### src/rtl/if_id_ex_pipe_regs_if.sv
// Bus bundle between the hazard/fetch/decode logic and the IF/ID + ID/EX pipeline registers.
// master drives fetch/decode data and hazard commands; slave is the register bank.
interface if_id_ex_pipe_regs_if #(
  parameter int CTRL_W = 12
);
  logic              StallD;
  logic              FlushD;
  logic              FlushE;
  logic [31:0]       InstrF;
  logic [31:0]       PCF;
  logic [31:0]       PCPlus4F;
  logic [31:0]       RD1D;
  logic [31:0]       RD2D;
  logic [31:0]       ImmExtD;
  logic [CTRL_W-1:0] CtrlD;

  logic [31:0]       InstrD;
  logic [31:0]       PCD;
  logic [31:0]       PCPlus4D;
  logic              ValidD;
  logic [4:0]        Rs1D;
  logic [4:0]        Rs2D;
  logic [4:0]        RdD;
  logic [31:0]       RD1E;
  logic [31:0]       RD2E;
  logic [31:0]       ImmExtE;
  logic [31:0]       PCE;
  logic [31:0]       PCPlus4E;
  logic [4:0]        Rs1E;
  logic [4:0]        Rs2E;
  logic [4:0]        RdE;
  logic [CTRL_W-1:0] CtrlE;
  logic              ValidE;
  logic              StallTimeout;
  logic [31:0]       StallCycles;
  logic [31:0]       FlushCount;

  modport master (
    output StallD, FlushD, FlushE, InstrF, PCF, PCPlus4F, RD1D, RD2D, ImmExtD, CtrlD,
    input  InstrD, PCD, PCPlus4D, ValidD, Rs1D, Rs2D, RdD, RD1E, RD2E, ImmExtE, PCE,
           PCPlus4E, Rs1E, Rs2E, RdE, CtrlE, ValidE, StallTimeout, StallCycles, FlushCount
  );

  modport slave (
    input  StallD, FlushD, FlushE, InstrF, PCF, PCPlus4F, RD1D, RD2D, ImmExtD, CtrlD,
    output InstrD, PCD, PCPlus4D, ValidD, Rs1D, Rs2D, RdD, RD1E, RD2E, ImmExtE, PCE,
           PCPlus4E, Rs1E, Rs2E, RdE, CtrlE, ValidE, StallTimeout, StallCycles, FlushCount
  );
endinterface

### src/rtl/if_id_ex_pipe_regs.sv
// IF/ID and ID/EX pipeline registers with hold/flush handling and a stall watchdog.
// Optional performance counters enabled by defining PIPE_PERF_CNT_EN.
module if_id_ex_pipe_regs #(
  parameter int          CTRL_W    = 12,
  parameter logic [31:0] NOP_INSTR = 32'h0000_0013,
  parameter int          MAX_STALL = 15
) (
  input logic clk,
  input logic reset,
  if_id_ex_pipe_regs_if.slave bus
);

  logic [31:0]       r_instr_d, r_pc_d, r_pc4_d;
  logic              r_valid_d;
  logic [31:0]       r_rd1_e, r_rd2_e, r_imm_e, r_pc_e, r_pc4_e;
  logic [4:0]        r_rs1_e, r_rs2_e, r_rd_e;
  logic [CTRL_W-1:0] r_ctrl_e;
  logic              r_valid_e;
  logic [7:0]        r_wd_cnt;
  logic              r_timeout;
  logic [7:0]        w_wd_inc;
  logic [4:0]        w_rs1_d, w_rs2_d, w_rd_d;

  // Bubbles report x0 so the hazard unit never matches against them
  assign w_rs1_d  = r_instr_d[19:15] & {5{r_valid_d}};
  assign w_rs2_d  = r_instr_d[24:20] & {5{r_valid_d}};
  assign w_rd_d   = r_instr_d[11:7]  & {5{r_valid_d}};
  assign w_wd_inc = r_wd_cnt + 8'd1;

  always_ff @(posedge clk) begin
    if (reset || bus.FlushD) begin
      r_instr_d <= NOP_INSTR;
      r_pc_d    <= 32'h0;
      r_pc4_d   <= 32'h0;
      r_valid_d <= 1'b0;
    end else if (!bus.StallD) begin
      r_instr_d <= bus.InstrF;
      r_pc_d    <= bus.PCF;
      r_pc4_d   <= bus.PCPlus4F;
      r_valid_d <= 1'b1;
    end
  end

  always_ff @(posedge clk) begin
    if (reset || bus.FlushE) begin
      r_rd1_e   <= 32'h0;
      r_rd2_e   <= 32'h0;
      r_imm_e   <= 32'h0;
      r_pc_e    <= 32'h0;
      r_pc4_e   <= 32'h0;
      r_rs1_e   <= 5'h0;
      r_rs2_e   <= 5'h0;
      r_rd_e    <= 5'h0;
      r_ctrl_e  <= '0;
      r_valid_e <= 1'b0;
    end else begin
      r_rd1_e   <= bus.RD1D;
      r_rd2_e   <= bus.RD2D;
      r_imm_e   <= bus.ImmExtD;
      r_pc_e    <= r_pc_d;
      r_pc4_e   <= r_pc4_d;
      r_rs1_e   <= w_rs1_d;
      r_rs2_e   <= w_rs2_d;
      r_rd_e    <= w_rd_d;
      r_ctrl_e  <= bus.CtrlD;
      r_valid_e <= r_valid_d;
    end
  end

  // A flush during a stall neither advances nor clears the watchdog count
  always_ff @(posedge clk) begin
    if (reset) begin
      r_wd_cnt  <= 8'h0;
      r_timeout <= 1'b0;
    end else if (!bus.StallD) begin
      r_wd_cnt <= 8'h0;
    end else if (!bus.FlushD && r_wd_cnt != 8'hFF) begin
      r_wd_cnt <= w_wd_inc;
      if (w_wd_inc == 8'(MAX_STALL)) r_timeout <= 1'b1;
    end
  end

`ifdef PIPE_PERF_CNT_EN
  logic [31:0] r_stall_cycles, r_flush_count;

  always_ff @(posedge clk) begin
    if (reset) begin
      r_stall_cycles <= 32'h0;
      r_flush_count  <= 32'h0;
    end else begin
      if (bus.StallD) r_stall_cycles <= r_stall_cycles + 32'd1;
      if (bus.FlushD || bus.FlushE) r_flush_count <= r_flush_count + 32'd1;
    end
  end

  assign bus.StallCycles = r_stall_cycles;
  assign bus.FlushCount  = r_flush_count;
`else
  assign bus.StallCycles = 32'h0;
  assign bus.FlushCount  = 32'h0;
`endif

  assign bus.InstrD       = r_instr_d;
  assign bus.PCD          = r_pc_d;
  assign bus.PCPlus4D     = r_pc4_d;
  assign bus.ValidD       = r_valid_d;
  assign bus.Rs1D         = w_rs1_d;
  assign bus.Rs2D         = w_rs2_d;
  assign bus.RdD          = w_rd_d;
  assign bus.RD1E         = r_rd1_e;
  assign bus.RD2E         = r_rd2_e;
  assign bus.ImmExtE      = r_imm_e;
  assign bus.PCE          = r_pc_e;
  assign bus.PCPlus4E     = r_pc4_e;
  assign bus.Rs1E         = r_rs1_e;
  assign bus.Rs2E         = r_rs2_e;
  assign bus.RdE          = r_rd_e;
  assign bus.CtrlE        = r_ctrl_e;
  assign bus.ValidE       = r_valid_e;
  assign bus.StallTimeout = r_timeout;

endmodule

### src/flat_wrapper.sv
// flat-port wrapper written by rule: the top's interface ports become plain ports
module if_id_ex_pipe_regs_flat 
#(
  parameter int          CTRL_W    = 12,
  parameter logic [31:0] NOP_INSTR = 32'h0000_0013,
  parameter int          MAX_STALL = 15
)
  (clk, reset, bus_StallD, bus_FlushD, bus_FlushE, bus_InstrF, bus_PCF, bus_PCPlus4F, bus_RD1D, bus_RD2D, bus_ImmExtD, bus_CtrlD, bus_InstrD, bus_PCD, bus_PCPlus4D, bus_ValidD, bus_Rs1D, bus_Rs2D, bus_RdD, bus_RD1E, bus_RD2E, bus_ImmExtE, bus_PCE, bus_PCPlus4E, bus_Rs1E, bus_Rs2E, bus_RdE, bus_CtrlE, bus_ValidE, bus_StallTimeout, bus_StallCycles, bus_FlushCount);
  if_id_ex_pipe_regs_if #(.CTRL_W(CTRL_W)) bus_i ();
  input logic clk;
  input logic reset;
  input wire logic [$bits(bus_i.StallD)-1:0] bus_StallD;
  input wire logic [$bits(bus_i.FlushD)-1:0] bus_FlushD;
  input wire logic [$bits(bus_i.FlushE)-1:0] bus_FlushE;
  input wire logic [$bits(bus_i.InstrF)-1:0] bus_InstrF;
  input wire logic [$bits(bus_i.PCF)-1:0] bus_PCF;
  input wire logic [$bits(bus_i.PCPlus4F)-1:0] bus_PCPlus4F;
  input wire logic [$bits(bus_i.RD1D)-1:0] bus_RD1D;
  input wire logic [$bits(bus_i.RD2D)-1:0] bus_RD2D;
  input wire logic [$bits(bus_i.ImmExtD)-1:0] bus_ImmExtD;
  input wire logic [$bits(bus_i.CtrlD)-1:0] bus_CtrlD;
  output wire logic [$bits(bus_i.InstrD)-1:0] bus_InstrD;
  output wire logic [$bits(bus_i.PCD)-1:0] bus_PCD;
  output wire logic [$bits(bus_i.PCPlus4D)-1:0] bus_PCPlus4D;
  output wire logic [$bits(bus_i.ValidD)-1:0] bus_ValidD;
  output wire logic [$bits(bus_i.Rs1D)-1:0] bus_Rs1D;
  output wire logic [$bits(bus_i.Rs2D)-1:0] bus_Rs2D;
  output wire logic [$bits(bus_i.RdD)-1:0] bus_RdD;
  output wire logic [$bits(bus_i.RD1E)-1:0] bus_RD1E;
  output wire logic [$bits(bus_i.RD2E)-1:0] bus_RD2E;
  output wire logic [$bits(bus_i.ImmExtE)-1:0] bus_ImmExtE;
  output wire logic [$bits(bus_i.PCE)-1:0] bus_PCE;
  output wire logic [$bits(bus_i.PCPlus4E)-1:0] bus_PCPlus4E;
  output wire logic [$bits(bus_i.Rs1E)-1:0] bus_Rs1E;
  output wire logic [$bits(bus_i.Rs2E)-1:0] bus_Rs2E;
  output wire logic [$bits(bus_i.RdE)-1:0] bus_RdE;
  output wire logic [$bits(bus_i.CtrlE)-1:0] bus_CtrlE;
  output wire logic [$bits(bus_i.ValidE)-1:0] bus_ValidE;
  output wire logic [$bits(bus_i.StallTimeout)-1:0] bus_StallTimeout;
  output wire logic [$bits(bus_i.StallCycles)-1:0] bus_StallCycles;
  output wire logic [$bits(bus_i.FlushCount)-1:0] bus_FlushCount;
  assign bus_i.StallD = bus_StallD;
  assign bus_i.FlushD = bus_FlushD;
  assign bus_i.FlushE = bus_FlushE;
  assign bus_i.InstrF = bus_InstrF;
  assign bus_i.PCF = bus_PCF;
  assign bus_i.PCPlus4F = bus_PCPlus4F;
  assign bus_i.RD1D = bus_RD1D;
  assign bus_i.RD2D = bus_RD2D;
  assign bus_i.ImmExtD = bus_ImmExtD;
  assign bus_i.CtrlD = bus_CtrlD;
  assign bus_InstrD = bus_i.InstrD;
  assign bus_PCD = bus_i.PCD;
  assign bus_PCPlus4D = bus_i.PCPlus4D;
  assign bus_ValidD = bus_i.ValidD;
  assign bus_Rs1D = bus_i.Rs1D;
  assign bus_Rs2D = bus_i.Rs2D;
  assign bus_RdD = bus_i.RdD;
  assign bus_RD1E = bus_i.RD1E;
  assign bus_RD2E = bus_i.RD2E;
  assign bus_ImmExtE = bus_i.ImmExtE;
  assign bus_PCE = bus_i.PCE;
  assign bus_PCPlus4E = bus_i.PCPlus4E;
  assign bus_Rs1E = bus_i.Rs1E;
  assign bus_Rs2E = bus_i.Rs2E;
  assign bus_RdE = bus_i.RdE;
  assign bus_CtrlE = bus_i.CtrlE;
  assign bus_ValidE = bus_i.ValidE;
  assign bus_StallTimeout = bus_i.StallTimeout;
  assign bus_StallCycles = bus_i.StallCycles;
  assign bus_FlushCount = bus_i.FlushCount;
  if_id_ex_pipe_regs #(.CTRL_W(CTRL_W), .NOP_INSTR(NOP_INSTR), .MAX_STALL(MAX_STALL)) u_core (.clk(clk), .reset(reset), .bus(bus_i));
endmodule
### config.mk
export PLATFORM = ihp-sg13g2
export DESIGN_NAME = if_id_ex_pipe_regs_flat
export DESIGN_NICKNAME = d
export VERILOG_FILES = /design/src/rtl/if_id_ex_pipe_regs_if.sv /design/src/rtl/if_id_ex_pipe_regs.sv /design/src/flat_wrapper.sv
export SDC_FILE = /design/constraint.sdc
export NUM_CORES = 1
export LEC_CHECK = 0
export BUFFER_PORTS_ARGS = -buffer_cell sg13g2_buf_2
export CELL_PAD_IN_SITES_DETAIL_PLACEMENT = 1
export CELL_PAD_IN_SITES_GLOBAL_PLACEMENT = 1
export CORE_MARGIN = 22
export CORE_UTILIZATION = 40
export DETAILED_ROUTE_END_ITERATION = 10
export MAX_ROUTING_LAYER = Metal4
export PLACE_DENSITY_LB_ADDON = 0.3
export SYNTH_ARGS = -nofsm -noshare
export SYNTH_HDL_FRONTEND = slang
export SYNTH_SLANG_ARGS = --single-unit
export TNS_END_PERCENT = 30
### constraint.sdc
create_clock -name clk -period 1.2 [get_ports clk]
set_input_delay 0.06 -clock clk [delete_from_list [all_inputs] [get_ports clk]]
set_output_delay 0.06 -clock clk [all_outputs]
set_load 0.05 [all_outputs]
# Yosys cells after proc, flatten, opt, wreduce, memory -nomap -nowiden
# Index checks and enable logic that the tools add are counted.
# classes
add_sub_neg	1
multipliers	0
div	0
magnitude_cmp	0
n_eq_ne	2
shift	0
muxes	0
bitwise_logic	4
reduce_logical	6
# op_table
op	n
AND 5 bit	3
adder 8 x 1 -> 8 bit (second input constant)	1
equality test 8 x 4 -> 1 bit (second input constant)	1
inequality test 8 bit (second input constant)	1
AND reduction 3 bit	1
logical OR 1 bit	2
OR reduction 2 bit	1
logical AND 1 bit	1
logical NOT 1 bit	1
NOT 1 bit	1
# word_totals
register_bits	294
latchBits	0
ram_bits	0
mem_bits_ro	0
output_inout_bits	365
wordCells	29
memories	0

# Logic depth before layout (Yosys ltp)
# depth
word_depth	3
ltp_mapped	6

# Least setup slack after synthesis
# OpenSTA, ideal clock, no wires.
# synth_path
path_type	reg-to-reg
from	register u_core.r_valid_d, in the netlist u_core.bus.ValidD
to	register u_core.r_rd_e[0], in the netlist u_core.bus.RdE[0]
setup_ns	0.119
arrival_time_ns	0.799
path_slack_ns	0.283
stages_incl_launch_ff	6
path_buffers	3
period_less_slack_ns	0.917
path_cell_list	dfrbpq_1 -> buf_2 -> and2_1 -> buf_2 -> buf_8 -> and2_1
# synth_via
elab_chain_cells	1
# synth_rtl
item	line_no	text
start, declared	if_id_ex_pipe_regs.sv:14	logic r_valid_d;
start signal, assigned	if_id_ex_pipe_regs.sv:35	r_valid_d <= 1'b0;
start signal, assigned	if_id_ex_pipe_regs.sv:40	r_valid_d <= 1'b1;
AND 5 bit	if_id_ex_pipe_regs.sv:27	assign w_rd_d = r_instr_d[11:7] & {5{r_valid_d}};
end signal, assigned	if_id_ex_pipe_regs.sv:64	r_rd_e <= w_rd_d;
end, declared	if_id_ex_pipe_regs.sv:16	logic [4:0] r_rs1_e, r_rs2_e, r_rd_e;
# Every way passes these cells.
# A chain may end at the register's enable or synchronous reset.

# Worst setup path in the final report
# layout_path
from	input reset
to	register u_core.r_rd1_e[29], in the netlist u_core.bus.RD1E[29]
# layout_via
elab_chain_cells	1
# layout_rtl
item	line_no	text
start, declared	flat_wrapper.sv:11	input logic reset;
logical OR 1 bit	if_id_ex_pipe_regs.sv:45	if (reset || bus.FlushE) begin
end signal, assigned	if_id_ex_pipe_regs.sv:57	r_rd1_e <= bus.RD1D;
end, declared	if_id_ex_pipe_regs.sv:15	logic [31:0] r_rd1_e, r_rd2_e, r_imm_e, r_pc_e, r_pc4_e;
# Every way passes these cells.

==> results.cfg <==
[sta]
slew_headroom_pct = 87.7
rsz0062_at_grt = no
clock_skew_ns = 0.00865
setup_viol = 0
finalSetupTns_ns = 0
period_minus_slack_ns = 1.13
tightest_slew_ns = 0.308
min_period_over_period_pct = 93.8
drv_fanout = 0
drv_slew = 0
hold_viol = 0
fin_hold_ws_ns = 0.0387
fmax_ghz = 0.888
fin_ws_ns = 0.0741

[route]
vias = 10448
viasPerCell = 5.08
drt-initial-drc-count = 642
firstDrtPassIters = 5
final_antenna_net_count = 0
drc = 0
wl_per_cell_microns = 37.5
routed_wl_mm = 77.0

[cts]
cts.sinks = 294
clockBufferDepth = 3
numCtsBuffers = 46
path_clk_slew_ns = 0.03
clock_latency_ns = 0.31
clockRootBuffer = buf_8
cts_tree = built
cts.htree.levels = 3

[yosys]
syn_avg_cell_area_sq_um = 21.2
synth_area_sq_um = 20500
yosysWarnings = 1
ys_ff_latch = 294
yosysSeqAreaShare_pct = 70.3
syn-instance-count = 965
yosysUniqueCellTypes = 25

[critical_path]
setup.worst_path.end_class = flip-flop
slowest_delay_ns = 0.37
cp.required_ns = 1.39
crit_top_cell = buf_1
cp_top_family = buffers and inverters
start_kind = primary input
path_class = primary input to flip-flop
crit_chain = dlygate4sd3_1 -> buf_2 -> nor2_2 -> buf_8 -> buf_1 -> buf_1 -> and2_1
cp_slowest_cell = dlygate4sd3_1
crit_fanout = 8
path_buf_inv = 5
crit_arrival_ns = 1.31

[global_route]
grt_pass1_vias = 11333
grt_max_degree = 9
grt_antenna_before_repair = 0
overflow = 0
grt_pass1_wl_mm = 107
grtUsageTotal_pct = 18.6

[finish]
layout_commonest_cell = buf_2
stdcell_count = 2055
multiInputGateArea_sq_um = 4720
antennaDiodeCount = 0
fillers = 3115
drive_gt1_share_pct = 28.5
seq_area_sq_um = 14400
final_cell_mix = 521 x buf_2, 294 x tiehi, 293 x dfrbpq_1
fin_nets = 2262
synthToLayoutAreaGrowth_pct = 58.9

[pwr]
p_int_uw = 19800
p_leak_uw = 1.16
p_comb_share_pct = 9.1
p_sw_uw = 4550
p_seq_share_pct = 56.1
powerDensity_nw_per_um2 = 748
power_switching_share_pct = 18.7
ir_drop_uv = 15500
clkPwrFrac_pct = 34.8

[die]
initial_core_util_pct = 40.6
die_area_sq_um = 73100
core_sq_um = 50400
tapCellCount = 0
dieWidth_microns = 270
io_pins = 574
rows = 59
die_y_microns = 270

[placement]
place.gp.congestion = 0.799
port_buffers = 509
post-place-cells = 1799
place_ws_ns = 0.142
dp_hpwl_mm = 49.0

[flow_run]
drv_cap = 0

[outcome]
status = complete, no violations

[min_path]
hp-class = primary input to flip-flop
-- final cells by class --
| type | count | share of cell area [%] |
|---|---|---|
| clock buffer | 49 | 6.22 |
| clock inverter | 1 | 0.0223 |
| inverter | 7 | 0.117 |
| multi-input combinational | 538 | 14.5 |
| sequential | 294 | 44.2 |
| tie | 358 | 7.98 |
| timing repair buffer | 808 | 26.9 |
-- power by group through the flow --
stage	registers [uW]	logic, uW	clock network [uW]
global placement	13800	1590	0
finish	13700	2220	8470
detailed placement	13800	1620	0
floorplan	14200	698	0
CTS	13700	2080	8310
global route	13700	2330	8840
-- worst register-to-register path: cells and delay by family (launching register included) --
family	cells	stage delay, ns
flops	1	0.23
simple gates	4	0.62
-- synth_stat cells (all sizes together) --
library cell,number,area share (%)
a21oi,99,4.4
and2,204,9.0
and3,1,0.062
buf,124,6.4
dfrbpq,294,70
inv,7,0.19
mux2,1,0.089
nand2,100,3.5
nand2b,98,4.3
nand3,4,0.18
nand3b,1,0.062
nand4,2,0.11
nor2,14,0.55
nor2b,1,0.044
nor3,8,0.39
nor4,3,0.16
o21ai,1,0.044
or2,1,0.053
tiehi,1,0.035
tielo,1,0.035
-- flip-flops by register name (all words and copies together) (netlist names) --
signal and count:
u_core.bus.ImmExtE 32, u_core.bus.InstrD 32, u_core.bus.PCD 32, u_core.bus.PCE 32
u_core.bus.PCPlus4D 32, u_core.bus.PCPlus4E 32, u_core.bus.RD1E 32, u_core.bus.RD2E 32
u_core.bus.CtrlE 12, u_core.r_wd_cnt 8, u_core.bus.RdE 5, u_core.bus.Rs1E 5
u_core.bus.Rs2E 5, u_core.bus.StallTimeout 1, u_core.bus.ValidD 1, u_core.bus.ValidE 1
-- layer usage --
layer	wire, microns	track usage [%]	vias to the layer above
Metal5	0	-	-
Metal4	1990	0.616	0
Metal3	31100	19.2	204
Metal2	43900	35.8	5203
Metal1	-	-	5041
-- through the flow --
stage          total power, uW  utilization, %  area [sq um]
2_1_floorplan            14900               -         23100
3_3_place_gp             15300            53.8         27100
3_5_place_dp             15400            53.8         27100
4_1_cts                  24000            64.5         32500
5_1_grt                  24900            64.6         32600
6_report                 24400            64.6         32600
-- timing repair --
action | in CTS | in global routing
resized for setup | 1 | 7
endpoints found under the setup margin | 8 | 12
hold endpoints to repair | 206 | 0
setup buffers | 0 | 0
pin swaps | 0 | 0
hold buffers | 206 | 0
-- path summary, 6_finish.rpt --
| path | startpoint | endpoint | slack, ns | cells past startpoint |
|---|---|---|---|---|
| worst max-delay path | reset | u_core.bus.RD1E[29] | 0.07 | 7 |
| worst min-delay path | bus_FlushD | u_core.r_wd_cnt[7] | 0.04 | 4 |
| worst max register to register | u_core.r_wd_cnt[0] | u_core.r_wd_cnt[0] | 0.20 | 4 |
| worst min register to register | u_core.bus.PCPlus4D[29] | u_core.bus.PCPlus4E[29] | 0.28 | 1 |
-- cells by family (layout without fill, tap and decap cells) --
group,Yosys count,in the layout,synth area share (%)
buffers and inverters,131,865,6.62
DFF,294,294,70.3
AOI/OAI and AO/OA,100,100,4.43
other,2,358,0.0708
muxes,1,1,0.0885
and+or+nand+nor,437,437,18.5
(Power assumes the default switching activity.)
